--- config.mk ---
export PLATFORM = ihp-sg13g2
export DESIGN_NAME = branch_resolve_unit
export DESIGN_NICKNAME = d
export VERILOG_FILES = /design/src/rtl/branch_resolve_unit.sv
export SDC_FILE = /design/constraint.sdc
export NUM_CORES = 1
export LEC_CHECK = 0
export ABC_AREA = 1
export BUFFER_PORTS_ARGS = -buffer_cell sg13g2_buf_4
export CORE_ASPECT_RATIO = 0.6
export CORE_MARGIN = 22
export CORE_UTILIZATION = 52
export CTS_CLUSTER_SIZE = 4
export DETAILED_ROUTE_END_ITERATION = 8
export PLACE_DENSITY = 0.88
export SYNTH_ARGS = -nofsm -noshare
export SYNTH_HDL_FRONTEND = slang
export SYNTH_SLANG_ARGS = --single-unit
export TNS_END_PERCENT = 20
--- constraint.sdc ---
create_clock -name clk -period 3.92 [get_ports clk]
set_clock_uncertainty 0.15 [all_clocks]
set_input_delay 0.588 -clock clk [delete_from_list [all_inputs] [get_ports clk]]
set_output_delay 0.588 -clock clk [all_outputs]
set_load 0.005 [all_outputs]
--- src/rtl/branch_resolve_unit.sv ---
// Branch resolution: evaluates the branch condition, computes the next PC,
// trains a table of 2-bit predictor counters and tracks mispredictions.
module branch_resolve_unit #(
    parameter int unsigned XLEN      = 32,
    parameter int unsigned BHT_DEPTH = 64,
    parameter int unsigned CNT_W     = 16
) (
    input  logic             clk,
    input  logic             rst,
    input  logic             flush,
    input  logic             in_valid,
    input  logic [2:0]       funct3,
    input  logic [XLEN-1:0]  rs1_val,
    input  logic [XLEN-1:0]  rs2_val,
    input  logic [XLEN-1:0]  pc,
    input  logic [XLEN-1:0]  imm,
    input  logic             in_pred_taken,
    input  logic [XLEN-1:0]  lookup_pc,
    output logic             pred_taken,
    output logic             out_valid,
    output logic             take_branch,
    output logic             mispredict,
    output logic [XLEN-1:0]  redirect_pc,
    output logic             illegal,
    output logic [CNT_W-1:0] mispredict_count
);

    localparam int unsigned IDX_W = $clog2(BHT_DEPTH);

    localparam logic [2:0] F3_BEQ  = 3'b000;
    localparam logic [2:0] F3_BNE  = 3'b001;
    localparam logic [2:0] F3_BLT  = 3'b100;
    localparam logic [2:0] F3_BGE  = 3'b101;
    localparam logic [2:0] F3_BLTU = 3'b110;
    localparam logic [2:0] F3_BGEU = 3'b111;

    logic [1:0]       bht [BHT_DEPTH];

    logic             accept_c;
    logic             legal_c;
    logic             cond_c;
    logic             take_c;
    logic             misp_c;
    logic [XLEN-1:0]  target_c;
    logic [IDX_W-1:0] upd_idx_c;
    logic [IDX_W-1:0] lk_idx_c;
    logic [1:0]       ctr_cur_c;
    logic [1:0]       ctr_next_c;
    logic [CNT_W-1:0] count_next_c;

    // Word-aligned PC bits select the counter; remaining bits only feed the adders.
    logic unused_pc_bits;
    assign unused_pc_bits = ^{lookup_pc[XLEN-1:IDX_W+2], lookup_pc[1:0]};

    assign lk_idx_c   = lookup_pc[IDX_W+1:2];
    assign pred_taken = bht[lk_idx_c][1];

    // Condition evaluation, next-PC, counter and mispredict-total next values.
    always_comb begin
        accept_c     = in_valid & ~flush;
        legal_c      = (funct3 != 3'b010) && (funct3 != 3'b011);
        cond_c       = 1'b0;
        case (funct3)
            F3_BEQ:  cond_c = (rs1_val == rs2_val);
            F3_BNE:  cond_c = (rs1_val != rs2_val);
            F3_BLT:  cond_c = ($signed(rs1_val) <  $signed(rs2_val));
            F3_BGE:  cond_c = ($signed(rs1_val) >= $signed(rs2_val));
            F3_BLTU: cond_c = (rs1_val <  rs2_val);
            F3_BGEU: cond_c = (rs1_val >= rs2_val);
            default: cond_c = 1'b0;
        endcase
        take_c       = legal_c & cond_c;
        misp_c       = legal_c & (take_c ^ in_pred_taken);
        target_c     = take_c ? (pc + imm) : (pc + XLEN'(4));

        upd_idx_c    = pc[IDX_W+1:2];
        ctr_cur_c    = bht[upd_idx_c];
        ctr_next_c   = ctr_cur_c;
        if (take_c) begin
            if (ctr_cur_c != 2'd3) ctr_next_c = ctr_cur_c + 2'd1;
        end else begin
            if (ctr_cur_c != 2'd0) ctr_next_c = ctr_cur_c - 2'd1;
        end

        count_next_c = mispredict_count;
        if (misp_c && (mispredict_count != {CNT_W{1'b1}}))
            count_next_c = mispredict_count + CNT_W'(1);
    end

    // Result registers, predictor table and mispredict total.
    always_ff @(posedge clk or posedge rst) begin
        if (rst) begin
            out_valid        <= 1'b0;
            take_branch      <= 1'b0;
            mispredict       <= 1'b0;
            illegal          <= 1'b0;
            redirect_pc      <= '0;
            mispredict_count <= '0;
            for (int i = 0; i < int'(BHT_DEPTH); i++) bht[i] <= 2'd1;
        end else begin
            out_valid <= accept_c;
            if (accept_c) begin
                take_branch      <= take_c;
                mispredict       <= misp_c;
                illegal          <= ~legal_c;
                redirect_pc      <= target_c;
                mispredict_count <= count_next_c;
                if (legal_c) bht[upd_idx_c] <= ctr_next_c;
            end else begin
                take_branch <= 1'b0;
                mispredict  <= 1'b0;
                illegal     <= 1'b0;
            end
        end
    end

endmodule

==> results of run 1 <==
stage by stage:
stage | total power, W | cells
after floorplan | 0.003306 | 1681
after global placement | 0.003658 | 1917
after detailed placement | 0.003691 | 1917
after CTS | 0.005503 | 1978
after global routing | 0.005691 | 1978
final | 0.005512 | 1978
cells in the final DEF (no fill, tap or decap), types with 8 or more instances in the layout:
| cell | netlist | routed |
|---|---|---|
| a21oi_1 | 218 | 218 |
| buf_16 | 0 | 16 |
| nand3b_1 | 11 | 11 |
| nor2b_1 | 14 | 14 |
| a22oi_1 | 69 | 69 |
| nand2_2 | 22 | 22 |
| mux2_1 | 8 | 8 |
| buf_4 | 6 | 195 |
| inv_1 | 229 | 240 |
| nor2_1 | 304 | 304 |
| xnor2_1 | 30 | 30 |
| nand2_1 | 209 | 209 |
| dfrbpq_1 | 180 | 180 |
| o21ai_1 | 83 | 83 |
| a21o_1 | 13 | 13 |
| buf_2 | 0 | 8 |
| a221oi_1 | 8 | 8 |
| nand4_1 | 12 | 12 |
| nand3_1 | 72 | 72 |
| nor3_1 | 26 | 26 |
| xor2_1 | 12 | 12 |
| buf_8 | 5 | 34 |
| nor4_1 | 12 | 12 |
| buf_1 | 49 | 92 |
| nand2b_1 | 56 | 56 |
| and2_1 | 8 | 8 |
path summary, 6_finish.rpt:
check | from | endpoint | slack (ns) | cells past startpoint
min in group asynchronous | rst | bht[82]$_DFFE_PP1P_ | 0.37 | 2
worst min-delay path | redirect_pc[15]$_DFFE_PP0P_ | redirect_pc[15]$_DFFE_PP0P_ | 0.15 | 2
worst max register to register | bht[114]$_DFFE_PP1P_ | bht[4]$_DFFE_PP1P_ | 1.47 | 13
max in group asynchronous | rst | redirect_pc[0]$_DFFE_PP0P_ | 2.31 | 6
worst min register to register | redirect_pc[15]$_DFFE_PP0P_ | redirect_pc[15]$_DFFE_PP0P_ | 0.15 | 2
worst max-delay path | pc[0] | redirect_pc[30]$_DFFE_PP0P_ | 0.36 | 33
power breakdown:
| part | switching, W | internal [W] |
|---|---|---|
| Combinational | 0.000444 | 0.000363 |
| Sequential | 0.000116 | 0.00277 |
| Clock | 0.000600 | 0.00122 |
| Total | 0.00116 | 0.00435 |
state kept, by name (all words and copies together) (netlist names):
signal            flops
illegal               1
out_valid             1
mispredict_count     16
take_branch           1
bht                 128
redirect_pc          32
mispredict            1
logic make-up (layout without fill, tap and decap cells):
group                     count (synthesis)  in the layout  share of synthesized area, %
AOI/OAI and AO/OA                       392            392                         17.65
buffers and inverters                   295            592                         8.754
muxes                                     8              8                        0.6786
DFF                                     180            180                         41.23
and+or+nand+nor                         764            764                         28.84
xor gates and xnor gates                 42             42                         2.850
worst max-delay path: cells and delay by family:
kind            cells  cell delay (ns)
simple gates       30             2.73
buf+inv             1             0.07
compound gates      2             0.27
layout make-up:
class                           instances  area (um^2)  share of cell area (%)
Clock inverter                         12        65.32                  0.2513
Sequential cell                       180         8818                   33.92
Clock buffer                           49         1504                   5.786
Timing Repair Buffer                  296         3594                   13.83
Inverter                              235         1314                   5.053
Multi-Input combinational cell       1206        10700                   41.16
per-layer routing:
metal / up-vias / GRT usage (%) / routed length (um)
Metal5: - / 0.02774 / 424
Metal4: 34 / 0.3016 / 2832
Metal2: 5667 / 26.88 / 25300
Metal3: 551 / 20.41 / 26050
Metal1: 6204 / - / -
==> results_dict.tcl, run 1 <==
set metrics [dict create \
    syn-num-nets 1849 \
    num_rows 41 \
    setup_ws_ns 0.3632 \
    cts_num_sinks 180 \
    synth.distinct_cells 35 \
    leakagePower_nw 1093 \
    tns_ns 0 \
    yosys_warnings 1 \
    fillers 2036 \
    synthMostInstantiatedCell "nor2_1" \
    cts_max_level 5 \
    drt_wl_total_um 54610 \
    taps 0 \
    cts-hold-fix-buffers 0 \
    synth-main-ff-cell "dfrbpq_1" \
    synth_area_um2 21390 \
    violations "fanout limit" \
    period_needed_ns 3.557 \
    holdWs_ns 0.1468 \
    finalNetCount 2136 \
    ir_worst_vdd_uv 4981 \
    cts_resized 0 \
    synth.top_cells.by_count "304 x nor2_1, 229 x inv_1, 218 x a21oi_1" \
    place_congestion 0.5860 \
    io_pins 221 \
    dpl_cell_area_um2 24430 \
    drv_cap 0 \
    worst_pin_slew_ns 0.3330 \
    pre_cts_ws_ns 0.02380 \
    fmax_mhz 281.2 \
    drc 0 \
    layout.cell_area.non_filler_um2 26000 \
    grt_pass1_wl_um 84250 \
    worstPathArrival_ns 3.66 \
    die_w_um 305.8 \
    hold_path_class "flop to flop" \
    grt_max_degree 17 \
    clock_latency_ns 0.38 \
    antenna_left 0 \
    synth-seq-cells 180 \
    layout-drive-gt1-share_pct 14.91 \
    antenna_found_initial 0 \
    drt_iter0_drc 776 \
    avgSynthCellArea_um2 12.73 \
    cp_max_fo 3 \
    synth_area_leader_cell "dfrbpq_1" \
    die_area_um2 61510 \
    drv_fanout 1 \
    finalSetupViolations 0 \
    tritoncts "done" \
    core_region_area_um2 40540 \
    max-slew-margin-rel_pct 86.72 \
    num_antenna_cells 0 \
    period_share_pct 90.73 \
    status "complete, but fails checks" \
    critPathSlowestCell "o21ai_1" \
    grt.overflow.total 0 \
    cts_root_buf "buf_8" \
    initial_utilization_pct 52.76 \
    first_global_vias 12226 \
    vias 12456 \
    portBuffers 194 \
    wl_per_cell_um 27.61 \
    drv_slew 0 \
    power.density_nw_per_um2 212.0 \
    clk_pin_slew_ns 0.03 \
    dpl.hpwl_um 44310 \
    yosys-top-cells-area "dfrbpq_1 41%, nor2_1 10%, a21oi_1 9.2%" \
    critical-path-max-stage-delay_ns 0.20 \
    cts_setup_buffers 0 \
    drt_first_pass_iters 5 \
    fin_util_pct 64.12 \
    grt_use_total_pct 11.72 \
    ys_seq_area_share_pct 41.23 \
    crit_type "primary input to flop" \
    die_h_um 201.1 \
    viasPerCell 6.297 \
    rsz0062_at_grt "no" \
    cts-buffers-inserted 49 \
    synth_top_area_share_pct 41.23 \
    required_ns 4.03 \
    crit_path_start_kind "primary input" \
    finalHoldViolations 0 \
    clockBufferDepth 3 \
    synthCells 1681 \
    syn_to_final_growth_pct 21.53 \
    crit_path_end_kind "flop" \
]
Power figures use the tool's default switching activity.
==> run 2, diff against run 1 <==
--- a/config.mk
+++ b/config.mk
@@ -10,10 +10,9 @@
 export CORE_ASPECT_RATIO = 0.6
 export CORE_MARGIN = 22
 export CORE_UTILIZATION = 52
-export CTS_CLUSTER_SIZE = 4
 export DETAILED_ROUTE_END_ITERATION = 8
-export PLACE_DENSITY = 0.88
+export PLACE_DENSITY = 0.9
 export SYNTH_ARGS = -nofsm -noshare
 export SYNTH_HDL_FRONTEND = slang
 export SYNTH_SLANG_ARGS = --single-unit
-export TNS_END_PERCENT = 20
+export TNS_END_PERCENT = 50
==> results_dict.tcl, run 2 (synthesis results as in run 1) <==
set metrics [dict create \
    die_w_um 305.8 \
    rr_endpoint "mispredict_count[4]$_DFFE_PP0P_" \
    regMostFlops "bht" \
    finalSetupViolations 0 \
    critPathSlowestCell "o21ai_1" \
    fmax_mhz 281.3 \
    gr-max-usage-layer "Metal2" \
    antenna_found_initial 0 \
    reg2reg_slack_ns 1.55 \
    multi_input_area_um2 10710 \
    holdPathEnd "redirect_pc[15]$_DFFE_PP0P_" \
    grt_util_metal3_pct 20.34 \
    tns_ns 0 \
    syn_to_final_growth_pct 21.87 \
    portBuffers 194 \
    cts_num_sinks 180 \
    violations "fanout limit" \
    r2r_cells 20 \
    finalNetCount 2149 \
    period_share_pct 90.68 \
    dpl.hpwl_um 44630 \
    initial_utilization_pct 52.76 \
    taps 0 \
    layout.cell_area.non_filler_um2 26070 \
    use_metal2_pct 27.55 \
    layout-drive-gt1-share_pct 14.52 \
    drc 0 \
    r2r-start "mispredict_count[0]$_DFFE_PP0P_" \
    drt_first_pass_iters 4 \
    critical-path-max-stage-delay_ns 0.17 \
    tritoncts "done" \
    wl_metal4_um 3400 \
    clk_pin_slew_ns 0.03 \
    mostFrequentLayoutCell "nor2_1" \
    wl_metal2_um 25850 \
    hold_path_class "flop to flop" \
    die_h_um 201.1 \
    crit_family "simple AND/OR/NAND/NOR gates" \
    power.density_nw_per_um2 211.9 \
    first_global_vias 12330 \
    dpl_cell_area_um2 24470 \
    place_congestion 0.5868 \
    crit_path_end_kind "flop" \
    largest_reg_flops 128 \
    crit_type "primary input to flop" \
    min_from "redirect_pc[15]$_DFFE_PP0P_" \
    max-slew-margin-rel_pct 81.33 \
    num_rows 41 \
    grt_use_total_pct 11.88 \
    worst_pin_slew_ns 0.4681 \
    min_path_cells 2 \
    grtUsagemetal4_pct 0.3662 \
    viasPerCell 6.369 \
    cpMostUsedCell "nand2_1" \
    drv_cap 0 \
    core_region_area_um2 40540 \
    leakagePower_nw 1083 \
    vias 12680 \
    drv_slew 0 \
    cp_max_fo 2 \
    worstPathArrival_ns 3.66 \
    period_needed_ns 3.555 \
    ir_worst_vdd_uv 5559 \
    cts_max_level 5 \
    cts-buffers-inserted 49 \
    grt_pass1_wl_um 85360 \
    die_area_um2 61510 \
    clock_latency_ns 0.37 \
    status "complete, but fails checks" \
    grt_max_degree 17 \
    required_ns 4.02 \
    drv_fanout 1 \
    largestRegisters "bht x128, redirect_pc x32, mispredict_count x16" \
    cts_root_buf "buf_8" \
    drt_wl_total_um 55770 \
    crit_buf_inv 1 \
    grt.overflow.total 0 \
    wl_metal3_um 26130 \
    final_cell_mix "304 x nor2_1, 240 x inv_1, 218 x a21oi_1" \
    wl_per_cell_um 28.01 \
    finalHoldViolations 0 \
    fillers 2066 \
    rsz0062_at_grt "no" \
    seq_area_um2 8818 \
    clockBufferDepth 3 \
    crit_path_start_kind "primary input" \
    drt_iter0_drc 894 \
    io_pins 221 \
    num_antenna_cells 0 \
    antenna_left 0 \
]
-- run 2: how the worst max path moves through the flow --
| stage | start | to | slack (ns) | cells past startpoint |
|---|---|---|---|---|
| 2_1_floorplan | imm[0] | redirect_pc[30]$_DFFE_PP0P_ | 0.75 | 32 |
| 3_3_place_gp | imm[0] | redirect_pc[31]$_DFFE_PP0P_ | 0.15 | 38 |
| 3_5_place_dp | imm[0] | redirect_pc[31]$_DFFE_PP0P_ | 0.02 | 38 |
| 4_1_cts | imm[0] | redirect_pc[31]$_DFFE_PP0P_ | 0.40 | 38 |
| 5_1_grt | imm[0] | redirect_pc[31]$_DFFE_PP0P_ | 0.003 | 38 |
| 6_report | imm[0] | redirect_pc[31]$_DFFE_PP0P_ | 0.37 | 38 |
-- run 2: final cells by class --
class / count / share of cell area (%)
inverter: 235 / 5.039
multi-input combinational: 1206 / 41.07
sequential: 180 / 33.83
clock buffer: 49 / 5.770
clock inverter: 12 / 0.2506
timing repair buffer: 309 / 14.05
-- run 2: worst min-delay path: stages, from the launching register on --
cell and delay [ns]:
dfrbpq_1 0.17, nand2_1 0.04, o21ai_1 0.04
-- run 2: through the flow --
| step | std cells | total power, W | setup slack [ns] | hold slack [ns] | util, % |
|---|---|---|---|---|---|
| after floorplan | 1681 | 0.003306 | 0.7460 | 0.1188 | - |
| after global routing | 1991 | 0.005693 | 0.002906 | 0.1600 | 64.30 |
| after CTS | 1988 | 0.005514 | 0.4031 | 0.1418 | 64.23 |
| after global placement | 1927 | 0.003653 | 0.1526 | 0.1323 | 60.36 |
| final | 1991 | 0.005523 | 0.3654 | 0.1435 | 64.30 |
| after detailed placement | 1927 | 0.003689 | 0.02184 | 0.1340 | 60.36 |
-- run 2: repair_timing --
action | CTS | global route
endpoints found under the setup margin | 0 | 1
setup buffers | 0 | 3
gates resized for setup | 0 | 1
hold buffers | 0 | 0
-- run 2: where the power goes --
part / internal [W] / switching, W / total, W
logic: 0.000363 / 0.000454 / 0.000818
clock network: 0.00122 / 0.000607 / 0.00183
registers: 0.00277 / 0.000110 / 0.00288
-- run 2: routing by layer --
metal	part of all wire (%)	vias up
Metal1	-	6243
Metal2	46	5773
Metal3	47	620
Metal4	6.1	44
Metal5	0.71	-
==> run 3, diff against run 2 <==
--- a/config.mk
+++ b/config.mk
@@ -12,6 +12,7 @@
 export CORE_UTILIZATION = 52
 export DETAILED_ROUTE_END_ITERATION = 8
 export PLACE_DENSITY = 0.9
+export RECOVER_POWER = 50
 export SYNTH_ARGS = -nofsm -noshare
 export SYNTH_HDL_FRONTEND = slang
 export SYNTH_SLANG_ARGS = --single-unit
==> results_dict.tcl, run 3 (synthesis results as in run 1) <==
set metrics [dict create \
    grt_max_degree 17 \
    final_cell_mix "304 x nor2_1, 241 x inv_1, 218 x a21oi_1" \
    grt_use_total_pct 11.88 \
    fillers 2071 \
    clock_latency_ns 0.38 \
    finalNetCount 2149 \
    worst_pin_slew_ns 0.4711 \
    ir_worst_vdd_uv 4107 \
    power.density_nw_per_um2 211.4 \
    die_area_um2 61510 \
    core_region_area_um2 40540 \
    portBuffers 194 \
    cp_max_fo 3 \
    crit_path_end_kind "flop" \
    drc 0 \
    die_w_um 305.8 \
    cp_num_cells 33 \
    required_ns 4.02 \
    place_congestion 0.5868 \
    crit_buf_inv 1 \
    leakagePower_nw 1078 \
    tns_ns 0 \
    cts_root_buf "buf_8" \
    regMostFlops "bht" \
    initial_utilization_pct 52.76 \
    crit_path_start_kind "primary input" \
    fmax_mhz 281.5 \
    worstPathArrival_ns 3.66 \
    finalHoldViolations 0 \
    largest_reg_flops 128 \
    drv_cap 0 \
    violations "fanout limit" \
    mostFrequentLayoutCell "nor2_1" \
    cts_max_level 5 \
    status "complete, but fails checks" \
    layout-drive-gt1-share_pct 11.90 \
    num_rows 41 \
    antenna_left 0 \
    syn_to_final_growth_pct 21.65 \
    hold_path_class "flop to flop" \
    max-slew-margin-rel_pct 81.21 \
    drt_iter0_drc 919 \
    crit_path_start "imm[0]" \
    io_pins 221 \
    crit_type "primary input to flop" \
    layout.cell_area.non_filler_um2 26020 \
    viasPerCell 6.366 \
    critical-path-max-stage-delay_ns 0.18 \
    finalSetupViolations 0 \
    wl_per_cell_um 28.03 \
    critPathSlowestCell "o21ai_1" \
    largestRegisters "bht x128, redirect_pc x32, mispredict_count x16" \
    holdWs_ns 0.1373 \
    num_antenna_cells 0 \
    clk_pin_slew_ns 0.03 \
    rr_endpoint "bht[32]$_DFFE_PP1P_" \
    drt_wl_total_um 55810 \
    clockBufferDepth 3 \
    drt_first_pass_iters 5 \
    vias 12674 \
    layoutNonFillerInstCount 1991 \
    grt.overflow.total 0 \
    period_needed_ns 3.552 \
    first_global_vias 12330 \
    crit_family "simple AND/OR/NAND/NOR gates" \
    rsz0062_at_grt "no" \
    dpl_cell_area_um2 24470 \
    cts_num_sinks 180 \
    reg2reg_slack_ns 1.55 \
    dp.cells 1927 \
    tritoncts "done" \
    critPathCapture "redirect_pc[30]$_DFFE_PP0P_" \
    taps 0 \
    r2r-start "bht[4]$_DFFE_PP1P_" \
    dpl.hpwl_um 44630 \
    cts-buffers-inserted 49 \
    r2r_cells 13 \
    antenna_found_initial 0 \
    die_h_um 201.1 \
    period_share_pct 90.62 \
    drv_fanout 1 \
    total_power_w 0.005501 \
    drv_slew 0 \
    grt_pass1_wl_um 85360 \
]
==> run 3: changes by cell type in the layout (fill, tap and decap cells not counted), sizes merged <==
cell	previous run	this run
buf	358	313
dlygate4sd2	0	45
==> run 3: report_power, final <==
part / internal (W) / switching [W]
clock network: 0.00122 / 0.000610
registers: 0.00277 / 0.000103
logic: 0.000345 / 0.000454
total: 0.00433 / 0.00117
==> run 3: layout make-up <==
cell class,instances,area (um^2),share of cell area (%)
Inverter,235,1312,5.041
Clock buffer,49,1504,5.780
Sequential cell,180,8818,33.88
Clock inverter,12,65.32,0.2510
Timing Repair Buffer,309,3618,13.90
Multi-Input combinational cell,1206,10710,41.14
==> run 3: per-stage QoR <==
stage                     worst slack, ns  util, %
after floorplan                    0.7460        -
after global placement             0.1526    60.36
after detailed placement          0.02184    60.36
after CTS                          0.4031    64.23
after global routing             0.002906    64.19
final                              0.3679    64.19
==> run 3: layer usage <==
layer	part of all wire [%]	track usage [%]	wire length [um]
Metal2	46	27.55	25860
Metal3	47	20.34	26120
Metal4	6.1	0.3662	3399
Metal5	0.77	0.09431	429
==> run 3: worst min-delay path: cells and delay by family (launching register included) <==
| family | cells | cell delay [ns] |
|---|---|---|
| flops | 1 | 0.17 |
| simple gates | 1 | 0.04 |
| compound gates | 1 | 0.04 |
==> run 3: timing repair <==
action / in CTS / in global routing
resized for setup: 0 / 1
setup buffers: 0 / 3
endpoints found under the setup margin: 0 / 1
hold buffers: 0 / 0
==> run 3: worst min-delay path by stage <==
stage	from	to	slack [ns]	depth (start not counted)
2_1_floorplan	bht[76]$_DFFE_PP1P_	bht[76]$_DFFE_PP1P_	0.12	2
3_3_place_gp	bht[76]$_DFFE_PP1P_	bht[76]$_DFFE_PP1P_	0.13	2
3_5_place_dp	bht[76]$_DFFE_PP1P_	bht[76]$_DFFE_PP1P_	0.13	2
4_1_cts	bht[76]$_DFFE_PP1P_	bht[76]$_DFFE_PP1P_	0.14	2
5_1_grt	mispredict_count[9]$_DFFE_PP0P_	mispredict_count[9]$_DFFE_PP0P_	0.15	1
6_report	redirect_pc[15]$_DFFE_PP0P_	redirect_pc[15]$_DFFE_PP0P_	0.14	2
